### src/rtl/decode_pkg.sv
// Shared pipeline definitions: instruction word layout, class codes, PC-redirect encodings.
package decode_pkg;

   localparam int unsigned WORD_W    = 16;
   localparam int unsigned FETCH_W   = 32;
   localparam int unsigned CLASS_W   = 2;
   localparam int unsigned OPC_W     = 8;
   localparam int unsigned REG_W     = 6;
   localparam int unsigned IMM_W     = 12;
   localparam int unsigned JUMP_W    = 3;
   localparam int unsigned PCCHG_W   = 9;
   localparam int unsigned PCLOC_W   = 6;

   // Bit positions inside one 16-bit instruction word
   localparam int unsigned LONG_BIT  = 15;
   localparam int unsigned CLASS_HI  = 14;
   localparam int unsigned CLASS_LO  = 13;
   localparam int unsigned OPC_HI    = 12;
   localparam int unsigned OPC_LO    = 9;
   localparam int unsigned RD_HI     = 8;
   localparam int unsigned RD_LO     = 6;
   localparam int unsigned RA_HI     = 5;
   localparam int unsigned RA_LO     = 3;
   localparam int unsigned RB_HI     = 2;
   localparam int unsigned RB_LO     = 0;

   typedef enum logic [CLASS_W-1:0] {
      CLS_ALU  = 2'b00,
      CLS_MEM  = 2'b01,
      CLS_IMM  = 2'b10,
      CLS_FLOW = 2'b11
   } dec_class_e;

   typedef enum logic [JUMP_W-1:0] {
      JMP_NONE = 3'd0,
      JMP_REL  = 3'd1,
      JMP_ABS  = 3'd2,
      JMP_JAL  = 3'd3,
      JMP_BAL  = 3'd4
   } jump_e;

   typedef enum logic {
      ST_FIRST  = 1'b0,
      ST_SECOND = 1'b1
   } dec_state_e;

   typedef struct packed {
      logic               is_long;
      dec_class_e         cls;
      logic [OPC_W-1:0]   opcode;
      logic [REG_W-1:0]   rd;
      logic [REG_W-1:0]   ra;
      logic [REG_W-1:0]   rb;
      logic [IMM_W-1:0]   imm;
      jump_e              jump;
   } dec_fields_t;

   // Flow-control class selects a PC redirect from the low opcode bits
   function automatic jump_e flow_jump(input dec_class_e cls, input logic [OPC_W-1:0] opc);
      jump_e j;
      j = JMP_NONE;
      if (cls == CLS_FLOW) begin
         case (opc[2:0])
            3'd0:    j = JMP_REL;
            3'd1:    j = JMP_ABS;
            3'd2:    j = JMP_JAL;
            3'd3:    j = JMP_BAL;
            default: j = JMP_NONE;
         endcase
      end
      return j;
   endfunction

endpackage

### src/rtl/decode_if.sv
// Fetch-to-decode bus: fetch words and pipeline controls in, decoded fields out.
interface decode_if;
   import decode_pkg::*;

   logic [FETCH_W-1:0] fetchoutput;
   logic               fetch_valid;
   logic               flush;
   logic               stall;
   logic               dec_valid;
   logic               dec_long;
   logic [CLASS_W-1:0] dec_class;
   logic [OPC_W-1:0]   dec_opcode;
   logic [REG_W-1:0]   dec_rd;
   logic [REG_W-1:0]   dec_ra;
   logic [REG_W-1:0]   dec_rb;
   logic [IMM_W-1:0]   dec_imm;
   logic [JUMP_W-1:0]  pcjumpenable;
   logic [PCCHG_W-1:0] pcchange;
   logic [PCLOC_W-1:0] pclocation;

   modport master (
      output fetchoutput, fetch_valid, flush, stall,
      input  dec_valid, dec_long, dec_class, dec_opcode, dec_rd, dec_ra, dec_rb,
             dec_imm, pcjumpenable, pcchange, pclocation
   );

   modport slave (
      input  fetchoutput, fetch_valid, flush, stall,
      output dec_valid, dec_long, dec_class, dec_opcode, dec_rd, dec_ra, dec_rb,
             dec_imm, pcjumpenable, pcchange, pclocation
   );

endinterface

### src/rtl/decode_fields.sv
// Combinational field extraction for a 16-bit word or a held-first/new-second 32-bit pair.
module decode_fields
   import decode_pkg::*;
(
   input  logic [WORD_W-1:0] held_i,
   input  logic [WORD_W-1:0] new_i,
   input  logic              long_i,
   output dec_fields_t       fields_o
);

   logic [WORD_W-1:0] first_c;
   logic              unused_c;

   // Bit 15 only steers the FSM; it carries no field data
   assign unused_c = held_i[LONG_BIT] ^ new_i[LONG_BIT];

   // Low fields come from the first word, extensions from the second
   always_comb begin
      fields_o         = '0;
      first_c          = long_i ? held_i : new_i;
      fields_o.is_long = long_i;
      fields_o.cls     = dec_class_e'(first_c[CLASS_HI:CLASS_LO]);
      if (long_i) begin
         fields_o.opcode = {new_i[OPC_HI:OPC_LO], first_c[OPC_HI:OPC_LO]};
         fields_o.rd     = {new_i[RD_HI:RD_LO], first_c[RD_HI:RD_LO]};
         fields_o.ra     = {new_i[RA_HI:RA_LO], first_c[RA_HI:RA_LO]};
         fields_o.rb     = {new_i[RB_HI:RB_LO], first_c[RB_HI:RB_LO]};
         fields_o.imm    = {new_i[RB_HI:RB_LO], first_c[RB_HI:RB_LO], new_i[RA_HI:RB_LO]};
      end else begin
         fields_o.opcode = OPC_W'(first_c[OPC_HI:OPC_LO]);
         fields_o.rd     = REG_W'(first_c[RD_HI:RD_LO]);
         fields_o.ra     = REG_W'(first_c[RA_HI:RA_LO]);
         fields_o.rb     = REG_W'(first_c[RB_HI:RB_LO]);
         fields_o.imm    = IMM_W'(first_c[RB_HI:RB_LO]);
      end
      fields_o.jump = flow_jump(fields_o.cls, fields_o.opcode);
   end

endmodule

### src/rtl/decode.sv
// Decode stage: assembles 16/32-bit instructions from fetch and registers the decoded fields.
module decode
   import decode_pkg::*;
(
   input  logic   clock,
   input  logic   reset,
   decode_if.slave bus
);

   dec_state_e        state_q;
   logic [WORD_W-1:0] held_q;
   logic              valid_q;
   dec_fields_t       fields_q;
   dec_fields_t       fields_c;
   logic [WORD_W-1:0] new_word_c;
   logic              unused_c;

   assign new_word_c = bus.fetchoutput[WORD_W-1:0];
   // The older fetch word is already captured in held_q when it matters
   assign unused_c   = ^bus.fetchoutput[FETCH_W-1:WORD_W];

   decode_fields u_fields (
      .held_i   (held_q),
      .new_i    (new_word_c),
      .long_i   (state_q == ST_SECOND),
      .fields_o (fields_c)
   );

   // FSM, held half-word and output registers; reset > flush > stall > fetch
   always_ff @(posedge clock) begin
      if (reset) begin
         state_q  <= ST_FIRST;
         held_q   <= '0;
         valid_q  <= 1'b0;
         fields_q <= '0;
      end else if (bus.flush) begin
         state_q       <= ST_FIRST;
         held_q        <= '0;
         valid_q       <= 1'b0;
         fields_q.jump <= JMP_NONE;
      end else if (!bus.stall) begin
         if (bus.fetch_valid) begin
            if (state_q == ST_SECOND) begin
               valid_q  <= 1'b1;
               fields_q <= fields_c;
               state_q  <= ST_FIRST;
               held_q   <= '0;
            end else if (new_word_c[LONG_BIT]) begin
               held_q        <= new_word_c;
               state_q       <= ST_SECOND;
               valid_q       <= 1'b0;
               fields_q.jump <= JMP_NONE;
            end else begin
               valid_q  <= 1'b1;
               fields_q <= fields_c;
            end
         end else begin
            valid_q       <= 1'b0;
            fields_q.jump <= JMP_NONE;
         end
      end
   end

   // Outputs are straight from registers; PC targets are slices of the immediate
   assign bus.dec_valid    = valid_q;
   assign bus.dec_long     = fields_q.is_long;
   assign bus.dec_class    = fields_q.cls;
   assign bus.dec_opcode   = fields_q.opcode;
   assign bus.dec_rd       = fields_q.rd;
   assign bus.dec_ra       = fields_q.ra;
   assign bus.dec_rb       = fields_q.rb;
   assign bus.dec_imm      = fields_q.imm;
   assign bus.pcjumpenable = fields_q.jump;
   assign bus.pcchange     = fields_q.imm[PCCHG_W-1:0];
   assign bus.pclocation   = fields_q.imm[PCLOC_W-1:0];

endmodule
### src/flat_wrapper.sv
// flat-port wrapper written by rule: the top's interface ports become plain ports
module decode_flat import decode_pkg::*;
  (clock, reset, bus_fetchoutput, bus_fetch_valid, bus_flush, bus_stall, bus_dec_valid, bus_dec_long, bus_dec_class, bus_dec_opcode, bus_dec_rd, bus_dec_ra, bus_dec_rb, bus_dec_imm, bus_pcjumpenable, bus_pcchange, bus_pclocation);
  decode_if bus_i ();
  input  logic clock;
  input  logic reset;
  input wire logic [$bits(bus_i.fetchoutput)-1:0] bus_fetchoutput;
  input wire logic [$bits(bus_i.fetch_valid)-1:0] bus_fetch_valid;
  input wire logic [$bits(bus_i.flush)-1:0] bus_flush;
  input wire logic [$bits(bus_i.stall)-1:0] bus_stall;
  output wire logic [$bits(bus_i.dec_valid)-1:0] bus_dec_valid;
  output wire logic [$bits(bus_i.dec_long)-1:0] bus_dec_long;
  output wire logic [$bits(bus_i.dec_class)-1:0] bus_dec_class;
  output wire logic [$bits(bus_i.dec_opcode)-1:0] bus_dec_opcode;
  output wire logic [$bits(bus_i.dec_rd)-1:0] bus_dec_rd;
  output wire logic [$bits(bus_i.dec_ra)-1:0] bus_dec_ra;
  output wire logic [$bits(bus_i.dec_rb)-1:0] bus_dec_rb;
  output wire logic [$bits(bus_i.dec_imm)-1:0] bus_dec_imm;
  output wire logic [$bits(bus_i.pcjumpenable)-1:0] bus_pcjumpenable;
  output wire logic [$bits(bus_i.pcchange)-1:0] bus_pcchange;
  output wire logic [$bits(bus_i.pclocation)-1:0] bus_pclocation;
  assign bus_i.fetchoutput = bus_fetchoutput;
  assign bus_i.fetch_valid = bus_fetch_valid;
  assign bus_i.flush = bus_flush;
  assign bus_i.stall = bus_stall;
  assign bus_dec_valid = bus_i.dec_valid;
  assign bus_dec_long = bus_i.dec_long;
  assign bus_dec_class = bus_i.dec_class;
  assign bus_dec_opcode = bus_i.dec_opcode;
  assign bus_dec_rd = bus_i.dec_rd;
  assign bus_dec_ra = bus_i.dec_ra;
  assign bus_dec_rb = bus_i.dec_rb;
  assign bus_dec_imm = bus_i.dec_imm;
  assign bus_pcjumpenable = bus_i.pcjumpenable;
  assign bus_pcchange = bus_i.pcchange;
  assign bus_pclocation = bus_i.pclocation;
  decode u_core (.clock(clock), .reset(reset), .bus(bus_i));
endmodule
### config.mk
export PLATFORM = ihp-sg13g2
export DESIGN_NAME = decode_flat
export DESIGN_NICKNAME = d
export VERILOG_FILES = /design/src/rtl/decode_pkg.sv /design/src/rtl/decode_if.sv /design/src/rtl/decode_fields.sv /design/src/rtl/decode.sv /design/src/flat_wrapper.sv
export SDC_FILE = /design/constraint.sdc
export NUM_CORES = 1
export LEC_CHECK = 0
export BUFFER_PORTS_ARGS = -buffer_cell sg13g2_buf_2
export CORE_ASPECT_RATIO = 1.75
export CORE_UTILIZATION = 47
export CTS_CLUSTER_DIAMETER = 200
export DETAILED_ROUTE_END_ITERATION = 6
export PLACE_DENSITY = 0.86
export SETUP_SLACK_MARGIN = 0.15
export SKIP_LAST_GASP = 1
export SLEW_MARGIN = 20
export SYNTH_ARGS = -nofsm -noshare
export SYNTH_HDL_FRONTEND = slang
export SYNTH_SLANG_ARGS = --single-unit
### constraint.sdc
create_clock -name clock -period 1.2 [get_ports clock]
set_clock_uncertainty 0.15 [all_clocks]
set_input_delay 0.06 -clock clock [delete_from_list [all_inputs] [get_ports clock]]
set_output_delay 0.06 -clock clock [all_outputs]
set_load 0.02 [all_outputs]
* After elaboration in Yosys (flattened, before gate mapping)
Index checks and enable logic that the tools add are counted.
Word-level totals: word-level logic and storage cells 39, input bits 37, output and inout bits 60, bits in registers 61
Operators by class: equality and inequality tests 5, bitwise operators 2, muxes and demuxes 15, reductions and logical operators 6
Operators by type and width (number):
- 2-to-1 mux 15 bit | 3
- 2-to-1 mux 44 bit | 1
- 2-to-1 mux 41 bit | 1
- 2-to-1 mux 38 bit | 1
- one-hot mux 3 bit (4 select lines) | 1
- 2-to-1 mux 3 bit | 3
- equality test 3 x 2 -> 1 bit (second input constant) | 2
- 2-to-1 mux 1 bit | 5
- AND reduction 4 bit | 1
- equality test 3 x 1 -> 1 bit (second input constant) | 1
- zero test 3 bit | 1
- AND reduction 3 bit | 1
- equality test 2 bit (second input constant) | 1
- inequality test 2 x 1 -> 1 bit (second input constant) | 1
- inverter 1 bit | 2
- AND reduction 2 bit | 1
- nonzero test 2 bit | 1
- OR reduction 2 bit | 1

* Depth between registers and ports, before layout
Gate-level depths: netlist (run 1).
word-level depth 8, mapped depth 7

* Cells and area by module
Synthesis (run 1) repeated with hierarchy kept, for this count alone.
Second synthesis, totals: cells, all modules 346, area, all modules 6159.9 sq um
Modules (own cells, without submodules):
- decode | cells each 293, times used 1, area each 5508.5 sq um
- decode_fields | cells each 53, times used 1, area each 651.4 sq um

* Least setup slack after synthesis (run 1)
No wires, ideal clock.
path type register to register, from register u_core.state_q, to register u_core.fields_q, in the netlist u_core.bus.dec_class[1], period minus slack after synthesis 1.140 ns, arrival 0.863 ns, cell stages (with the launch flop) 8, slack 0.060 ns, buffers on the path 3, data required time 0.923 ns, cell sequence dfrbpq_1 buf_2 nor2b_1 nor3_2 buf_8 buf_16 nor2_2 nor3_2
Between the ends: longest elaborated chain between the ends 3
RTL lines:
- start: declaration | line decode.sv:10 | dec_state_e state_q;
- start signal: assignment | line decode.sv:32 | state_q <= ST_FIRST;
- start signal: assignment | line decode.sv:37 | state_q <= ST_FIRST;
- start signal: assignment | line decode.sv:46 | state_q <= ST_FIRST;
- 2-to-1 mux 15 bit | line decode_fields.sv:20 | first_c = long_i ? held_i : new_i;
- 2-to-1 mux 41 bit | line decode.sv:48 | end else if (new_word_c[LONG_BIT]) begin
- 2-to-1 mux 44 bit | line decode.sv:43 | if (state_q == ST_SECOND) begin
- end signal: assignment | line decode.sv:45 | fields_q <= fields_c;
- end signal: assignment | line decode.sv:55 | fields_q <= fields_c;
- end: declaration | line decode.sv:13 | dec_fields_t fields_q;
Parallel ways exist; a longest one is shown, timed or not. The select of a mux whose other input is x is not followed. A chain may end at the register's enable or synchronous reset.

* Worst setup path in the final report (run 1)
from register u_core.state_q, to register u_core.fields_q, in the netlist u_core.bus.dec_rd[2]
Between the ends: longest elaborated chain between the ends 4
RTL lines:
- 2-to-1 mux 15 bit | line decode_fields.sv:20
- 2-to-1 mux 38 bit | line decode_fields.sv:23 | if (long_i) begin
- 2-to-1 mux 41 bit | line decode.sv:48
- 2-to-1 mux 44 bit | line decode.sv:43
Parallel ways exist; a longest one is shown, timed or not. The select of a mux whose other input is x is not followed.

==> run metrics, run 1 <==
status=complete, no violations; Reg area=2700 µm²; Sw Share=0.162; starting density of the core=0.482; Rel. slew slack=0.921; max layer used=Metal5; WP data required=1160 ps; Critical Path Sink Type=register; #FFs+latches synth=55; DR vias/cell=5.51; Worst-Skew Late Latency=240 ps; syn avg cell area=16.2 µm²; CTS max path bufs=2; I/O Pins=97; I/O Buffers=80; Fin. Hold Viols=0; pins over their fanout limit=0; CP Max Fanout=6; multi-input logic area=2060 µm²; n_diodes=0; hold_ws=37.7 ps; final core occ=0.671; Routed Metal2 length=7.40 mm; Seq/Total Area, Yosys=0.525; CTS buffer count=9; worst slew pin tran=198 ps; Non-Filler Instances=498; vias in the first global route=2522; Min-Delay Path Class=in2reg; via count=2742; n_taps=0; Metal3 WL=3.98 mm; die area=19700 µm²; Mapped Cells=316; FP Rows=36; largest net degree at the start of global routing=9; Tmin final=1150 ps; Fill cells=509; WS Path Type=reg2reg; Initial DRC Count=231; Final Instance Area=7140 µm²; mapped cell area=5130 µm²; Syn. warnings=1; die span in x=114 µm; largest area contributor in the netlist=dfrbpq_1; drt first pass iters=4; top cell type's share of synthesized area=0.525; max-slew violation count=0; clock root cell=buf_4; Worst Path Arrival=1110 ps; CTS HTree Levels=3; final setup fails=0; grt ovf=0; die span in y=173 µm; Routed WL=12.1 mm; wire length on Metal4=634 µm; fin crit share=0.962; Comb pwr share=0.093; Synth cell types=27; Max Fclk=0.866 GHz; Worst-path clk slew=60 ps; RSZ-0062 raised after global routing=true; Total GRT Usage=0.0820; Core Region=10600 µm²; post-route ant nets=0; DRC=0; Cell Pwr Density=492 nW/µm²; initial antenna violation count=0; Reg power frac=0.717; CTS tree=done; switching pwr=0.569 mW; Post-DP HPWL=8.70 mm; Clk pwr share=0.191; first-pass GRT wire length=17.6 mm; leak pwr=271 nW; MaxCap Viol Count=0; Post-Place Cells=446; Post-Place Cell Area=6180 µm²; P_int=2.94 mW; DR WL/cell=24.2 µm; CTS Sinks=55; layout cell share with drive strength beyond 1=0.331; peak supply drop=3.31 mV; synth top area cells=dfrbpq_1 53%, a21oi_1 8.5%, nand2_1 7.9%; Area growth syn-to-layout=39.2%; element type at the critical path start=register; GP Congestion=0.476; Tot Pwr=3.51 mW; # nets final=536
[power groups by stage]
stage | clock [mW] | combinational, mW | sequential (mW)
5_1_grt | 0.756 | 0.353 | 2.51
3_5_place_dp | 0 | 0.231 | 2.55
2_1_floorplan | 0 | 0.141 | 2.56
6_report | 0.670 | 0.325 | 2.52
4_1_cts | 0.682 | 0.293 | 2.52
3_3_place_gp | 0 | 0.225 | 2.55
[per-stage QoR]
stage / worst slack (ps) / setup TNS (ps)
after detailed placement: -17.1 / -17.1
after global routing: -28.0 / -97.0
after floorplan: 86.2 / 0
after global placement: 41.2 / 0
after CTS: 95.9 / 0
final: 45.8 / 0
[registers in the layout (all words and copies together) (netlist names)]
signal                   flops
u_core.bus.dec_class         2
u_core.bus.dec_imm          12
u_core.bus.dec_long          1
u_core.bus.dec_opcode        8
u_core.bus.dec_ra            3
u_core.bus.dec_rb            3
u_core.bus.dec_rd            6
u_core.bus.dec_valid         1
u_core.bus.pcjumpenable      3
u_core.held_q               15
u_core.state_q               1
[final timing paths]
check / startpoint / to / slack [ps] / cells after the start
worst min-delay path: bus_stall / u_core.bus.dec_valid / 40 / 4
worst max register to register: u_core.state_q / u_core.bus.dec_rd[2] / 50 / 7
worst max-delay path: u_core.state_q / u_core.bus.dec_rd[2] / 50 / 7
worst min register to register: u_core.held_q[3] / u_core.held_q[3] / 150 / 2
[placed cells by master (no fill, tap or decap), drive strengths merged]
cell,count
nand3,17
a22oi,1
and4,1
buf,148
o21ai,4
or2,3
nand2b,3
nor2,21
xor2,2
dfrbpq,55
a21oi,52
and2,14
inv,1
nor2b,17
nand2,60
tiehi,55
mux2,2
dlygate4sd3,22
nor3,17
nand3b,3
[cell families (layout without fill, tap and decap cells)]
| kind of cell | count (synthesis) | after routing | synth area share |
|---|---|---|---|
| flops | 55 | 55 | 0.525 |
| simple gates | 156 | 156 | 0.270 |
| mux | 2 | 2 | 0.00707 |
| compound gates | 57 | 57 | 0.105 |
| xor+xnor | 2 | 2 | 0.00566 |
| buf+inv | 43 | 171 | 0.0856 |
| other cells | 1 | 55 | 0.00141 |
[cell type report]
cell class,count,share of cell area
Clock buffer,9,0.0183
Clock inverter,1,0.000762
Multi-Input combinational cell,217,0.288
Sequential cell,55,0.378
Tie cell,55,0.0559
Timing Repair Buffer,161,0.259
[metal layers]
layer   vias to the layer above  GRT usage
Metal1                     1389          -
Metal2                     1232      0.248
Metal3                      116     0.0939
Metal4                        5          0
Metal5                        -          0
[Yosys cell counts]
master / count
and4_1: 1
mux2_1: 2
or2_1: 2
nand2b_1: 2
dfrbpq_1: 55
a21oi_1: 48
buf_16: 1
buf_2: 4
nor2b_1: 17
xor2_1: 2
nand2_2: 4
or2_2: 1
nand3b_1: 3
and2_1: 14
buf_8: 5
o21ai_1: 4
nor2_2: 7
nor3_1: 10
nand2b_2: 1
nor2_1: 14
a22oi_1: 1
nand3_1: 17
a21oi_2: 4
nor3_2: 7
buf_1: 33
nand2_1: 56
tiehi: 1
[worst max-delay path, cell delays in order (launching register included)]
cell	delay [ps]
dfrbpq_2	220
nor2b_2	50
nor3_2	140
buf_2	130
buf_8	90
buf_2	100
nor2_1	40
nor3_1	90
[repair_timing]
action	in CTS	in global routing
pin swaps	7	9
hold buffers	22	0
setup buffers	10	10
setup endpoints to repair	51	52
endpoints found under the hold margin	36	0
resized for setup	28	26
No activity file was read; power rests on OpenSTA's default activity.
==> run 2: changes to the inputs <==
Settings changed: BUFFER_PORTS_ARGS -buffer_cell sg13g2_buf_2 to -buffer_cell sg13g2_buf_4.
==> run metrics, run 2 (synthesis gave the netlist of run 1 again) <==
Min-Delay Path Class=in2reg (unchanged); Worst-Skew Late Latency=230 ps (was 240 ps); Max Fclk=0.889 GHz (was 0.866 GHz); reg-to-reg startpoint=u_core.state_q (unchanged); Rel. slew slack=0.917 (was 0.921); Area growth syn-to-layout=45.8% (was 39.2%); die span in y=173 µm (unchanged); WS Path Type=reg2reg (unchanged); pins over their fanout limit=0 (unchanged); Biggest register=u_core.held_q (unchanged); DRC=0 (unchanged); FF-to-FF path depth=6 (was 7); Fin. Hold Viols=0 (unchanged); max-slew violation count=0 (unchanged); Critical Path Sink Type=register (unchanged); Cell Pwr Density=472 nW/µm² (was 492 nW/µm²); flop-to-flop setup slack=80 ps (was 50 ps); WHS Path Cells=3 (was 4); Worst-path clk slew=50 ps (was 60 ps); most frequent cells in the layout=93 x buf_4, 55 x tiehi, 54 x dfrbpq_1 (was 95 x buf_2, 55 x tiehi, 54 x dfrbpq_1); fin crit share=0.937 (was 0.962); Post-DP HPWL=8.84 mm (was 8.70 mm); die area=19700 µm² (unchanged); leak pwr=265 nW (was 271 nW); Largest register FFs=15 (unchanged); post-route ant nets=0 (unchanged); die span in x=114 µm (unchanged); worst slack at placement=17.3 ps (was -17.1 ps); hold path start=reset (was bus_stall); RSZ-0062 raised after global routing=true (unchanged); I/O Buffers=80 (unchanged); # nets final=527 (was 536); GP Congestion=0.472 (was 0.476); first-pass GRT wire length=18.0 mm (was 17.6 mm); PnR worst setup slack=75.2 ps (was 45.8 ps); Final Instance Area=7480 µm² (was 7140 µm²); peak supply drop=6.11 mV (was 3.31 mV); Tmin final=1120 ps (was 1150 ps); DR vias/cell=5.36 (was 5.51); Core Region=10600 µm² (unchanged); initial antenna violation count=0 (unchanged); WP data required=1160 ps (about the same); CP Max Fanout=7 (was 6); largest net degree at the start of global routing=9 (unchanged); via count=2621 (was 2742); worst slew pin tran=207 ps (was 198 ps); Fin Setup TNS=0 ps (unchanged); drt first pass iters=4 (unchanged); Initial DRC Count=139 (was 231); CTS buffer count=9 (unchanged); n_taps=0 (unchanged); element type at the critical path start=register (unchanged); status=complete, no violations (unchanged); commonest non-fill, non-tap cell in the layout=buf_4 (was buf_2); I/O Pins=97 (unchanged); grt ovf=0 (unchanged); Post-Place Cell Area=6590 µm² (was 6180 µm²); Routed WL=11.5 mm (was 12.1 mm); FP Rows=36 (unchanged); starting density of the core=0.482 (unchanged); Total GRT Usage=0.0827 (was 0.0820); CTS HTree Levels=3 (unchanged); MaxCap Viol Count=0 (unchanged); CTS max path bufs=2 (unchanged); DR WL/cell=23.5 µm (was 24.2 µm); CTS Sinks=55 (unchanged); n_diodes=0 (unchanged); CTS tree=done (unchanged); Worst Path Arrival=1080 ps (was 1110 ps); clock root cell=buf_4 (unchanged); vias in the first global route=2582 (was 2522); layout cell share with drive strength beyond 1=0.323 (was 0.331); final setup fails=0 (unchanged); r2r endpoint=u_core.bus.dec_opcode[5] (was u_core.bus.dec_rd[2]); hold endpoint=u_core.bus.dec_rd[4] (was u_core.bus.dec_valid)
[run 2: cell types whose count changed in the layout (fill, tap and decap cells not counted), sizes merged]
cell         delta
buf             -8
dlygate4sd3     -1
[run 2: worst max-delay path: stages, from the launching register on]
cell and delay [ps]:
dfrbpq_2 220, nor2b_2 50, nor3_2 170, buf_8 140, buf_8 80, nand3_1 110, a21oi_1 90
[run 2: timing repair]
action                                 CTS  global route
hold buffers                            20             1
pin swaps                                5            13
setup endpoints to repair               50            52
resized for setup                       27            28
endpoints found under the hold margin   42             2
setup buffers                            6             3
[run 2: metrics by stage]
step	utilization	instances	hold slack, ps	total power, mW
6_report	0.702	489	11.9	3.53
5_1_grt	0.702	489	17.0	3.64
4_1_cts	0.683	485	-32.6	3.52
3_5_place_dp	0.619	449	90.4	2.81
3_3_place_gp	0.619	449	89.1	2.80
2_1_floorplan	-	370	13.5	2.70
[run 2: how the worst max path moves through the flow]
stage	from	to
3_3_place_gp	u_core.state_q	u_core.bus.pcjumpenable[1]
5_1_grt	u_core.state_q	u_core.bus.dec_opcode[5]
6_report	u_core.state_q	u_core.bus.dec_opcode[5]
3_5_place_dp	u_core.state_q	u_core.bus.dec_opcode[3]
4_1_cts	u_core.state_q	u_core.bus.pcjumpenable[1]
2_1_floorplan	u_core.state_q	u_core.bus.dec_long
[run 2: per-layer routing]
metal	global-route usage	routed length, µm	vias to the layer above
Metal5	0	13	-
Metal4	0	603	2
Metal3	0.101	3940	88
Metal2	0.243	6950	1165
Metal1	-	-	1366
[run 2: cell type report]
cell class | count | area [µm²]
Fill cell | 478 | 3170
Clock inverter | 1 | 5.44
Clock buffer | 9 | 131
Timing Repair Buffer | 152 | 2180
Tie cell | 55 | 399
Sequential cell | 55 | 2700
Multi-Input combinational cell | 217 | 2070
[run 2: report_power, final]
part	switching [mW]	internal, mW
Clock	0.392	0.280
Combinational	0.164	0.176
Sequential	0.0131	2.50
==> run 3: changes to the inputs <==
Settings changed: CORE_UTILIZATION 47 to 49, RECOVER_POWER set to 25, SYNTH_HIERARCHICAL set to 1.
==> run metrics, run 3 <==
switching pwr=0.977 mW (was 0.569 mW); DRC=0 (unchanged); DR WL/cell=24.6 µm (was 23.5 µm); RSZ-0062 raised after global routing=true (unchanged); hold_ws=-34.9 ps (was 11.9 ps); drt first pass iters=4 (unchanged); hold path start=bus_fetchoutput[15] (was reset); r2r endpoint=u_core/bus.dec_rd[2] (was u_core.bus.dec_opcode[5]); critical path's largest stage delay=230 ps (was 220 ps); peak supply drop=8.23 mV (was 6.11 mV); CP Max Fanout=7 (unchanged); die span in x=119 µm (was 114 µm); failing checks=hold timing, fanout limit, setup timing; GR Util Metal4=0.00106 (was 0); CP cell instances=buf_2 > nor2b_2 > nor3_2 > buf_8 > buf_2 > mux2_1 (was nor2b_2 > nor3_2 > buf_8 > buf_8 > nand3_1 > a21oi_1); CTS buffer count=17 (was 9); flop-to-flop setup slack=-30 ps (was 80 ps); WS Path Type=reg2reg (unchanged); WHS Path Cells=4 (was 3); grt peak-use layer=Metal2 (unchanged); CTS tree=done (unchanged); grt ovf=0 (unchanged); Comb pwr share=0.065 (was 0.097); Tmin final=1230 ps (was 1120 ps); fin crit share=1.03 (was 0.937); Tot Pwr=6.08 mW (was 3.53 mW); starting density of the core=0.507 (was 0.482); GR Util Metal3=0.0992 (was 0.101); Initial DRC Count=196 (was 139); crit-path leading delay family=buffers and inverters (was simple AND/OR/NAND/NOR gates); n_diodes=0 (unchanged); Fin. Hold Viols=4 (was 0); max-slew violation count=0 (unchanged); Rel. slew slack=0.921 (was 0.917); Critical Path Source=u_core/state_q (was u_core.state_q); die area=21800 µm² (was 19700 µm²); I/O Pins=97 (unchanged); DR vias/cell=5.38 (was 5.36); worst slew pin tran=199 ps (was 207 ps); Worst Path Arrival=1250 ps (was 1080 ps); Largest register FFs=15 (unchanged); Critical Path Sink Type=register (unchanged); Worst-path clk slew=30 ps (was 50 ps); leak pwr=284 nW (was 265 nW); element type at the critical path start=register (unchanged); Reg power frac=0.459 (was 0.713); FP Rows=38 (was 36); Routed WL=13.1 mm (was 11.5 mm); initial antenna violation count=0 (unchanged); final setup fails=14 (was 0); PnR worst setup slack=-32.8 ps (was 75.2 ps); Worst-Skew Late Latency=290 ps (was 230 ps); Final Instance Area=8850 µm² (was 7480 µm²); Max Fclk=0.811 GHz (was 0.889 GHz); slowest CP cell=dfrbpq_2 (unchanged); commonest non-fill, non-tap cell in the layout=nor2b_1 (was buf_4); post-route ant nets=0 (unchanged); CP Depth=6 (unchanged); Total GRT Usage=0.0836 (was 0.0827); Clk pwr share=0.476 (was 0.190); GP Congestion=0.503 (was 0.472); largest net degree at the start of global routing=17 (was 9); Syn. warnings=5 (was 1); CTS HTree Levels=4 (was 3); Min-Delay Path Class=in2reg (unchanged); MaxCap Viol Count=0 (unchanged); layout cell share with drive strength beyond 1=0.199 (was 0.323); vias in the first global route=2807 (was 2582); Post-DP HPWL=9.33 mm (was 8.84 mm); die span in y=182 µm (was 173 µm); CP bufs+invs=3 (was 2); status=finished, violations left (was complete, no violations); I/O Buffers=80 (unchanged); most frequent cells in the layout=80 x nor2b_1, 66 x buf_1, 61 x tiehi (was 93 x buf_4, 55 x tiehi, 54 x dfrbpq_1); Cell Pwr Density=688 nW/µm² (was 472 nW/µm²); Area growth syn-to-layout=45.3% (was 45.8%); clock root cell=buf_8 (was buf_4); CTS max path bufs=2 (unchanged); syn avg cell area=17.8 µm² (was 16.2 µm²); first-pass GRT wire length=19.5 mm (was 18.0 mm); CTS Sinks=61 (was 55); P_int=5.11 mW (was 2.96 mW); Sw Share=0.161 (about the same); pins over their fanout limit=1 (was 0); Biggest register=u_core/held_q (was u_core.held_q); routing usage on Metal2=0.251 (was 0.243); n_taps=0 (unchanged); Mapped Cells=342 (was 316); reg-to-reg startpoint=u_core/state_q (was u_core.state_q); WP data required=1220 ps (was 1160 ps); via count=2870 (was 2621); mapped cell area=6090 µm² (was 5130 µm²); Core Region=12000 µm² (was 10600 µm²); FF-to-FF path depth=6 (unchanged); worst setup path end=u_core/bus.dec_rd[2] (was u_core.bus.dec_opcode[5]); # nets final=557 (was 527); Most common cell on crit path=buf_2 (was buf_8); Post-Place Cell Area=7490 µm² (was 6590 µm²); Fill cells=487 (was 478); Post-CTS Hold Fix Bufs=18 (was 20)
## run 3: power by group through the flow
stage / sequential, mW / combinational [mW] / clock (mW)
6_report: 2.79 / 0.393 / 2.90
5_1_grt: 2.79 / 0.424 / 3.03
4_1_cts: 2.79 / 0.364 / 2.93
3_5_place_dp: 2.82 / 0.305 / 0
3_3_place_gp: 2.82 / 0.300 / 0
2_1_floorplan: 2.82 / 0.199 / 0
## run 3: per-layer routing
layer | part of all wire | vias to the layer above | routed length, µm
Metal1 | - | 1480 | -
Metal5 | 0 | - | 0
Metal2 | 0.60 | 1267 | 7830
Metal4 | 0.069 | 0 | 902
Metal3 | 0.33 | 123 | 4390
## run 3: worst reg2reg max path: stages, from the launching register on
cell	delay [ps]
dfrbpq_2	230
buf_2	100
nor2b_2	40
nor3_2	170
buf_8	150
buf_2	110
mux2_1	170
## run 3: what timing repair did
item                                    CTS  global route
setup buffers                             7             6
endpoints found under the setup margin   53            60
pin swaps                                 5             8
gates resized for setup                  22            24
hold endpoints to repair                 49             5
## run 3: area by class of cell
class	count	area (µm²)	area share
clock buffer	29	836	0.0946
clock inverter	3	16.3	0.00185
multi-input combinational	228	2610	0.295
sequential	61	2990	0.338
tie	61	443	0.0501
timing repair buffer	151	1950	0.221
## run 3: worst min-delay path by stage
stage                                            end
after floorplan           u_core/bus.pcjumpenable[0]
after global placement              u_core/held_q[6]
after detailed placement           u_core/held_q[10]
after CTS                       u_core/bus.dec_valid
after global routing      u_core/bus.pcjumpenable[0]
final                           u_core/bus.dec_valid
## run 3: stage by stage
step | setup slack [ps] | utilization | hold slack (ps) | setup TNS (ps) | cells
6_report | -32.8 | 0.737 | -34.9 | -109 | 533
5_1_grt | -77.5 | 0.737 | -35.7 | -1810 | 533
4_1_cts | 56.4 | 0.735 | -58.6 | 0 | 527
3_5_place_dp | 11.3 | 0.624 | 105 | 0 | 470
3_3_place_gp | 29.0 | 0.624 | 99.8 | 0 | 470
2_1_floorplan | 44.1 | - | 20.4 | 0 | 402
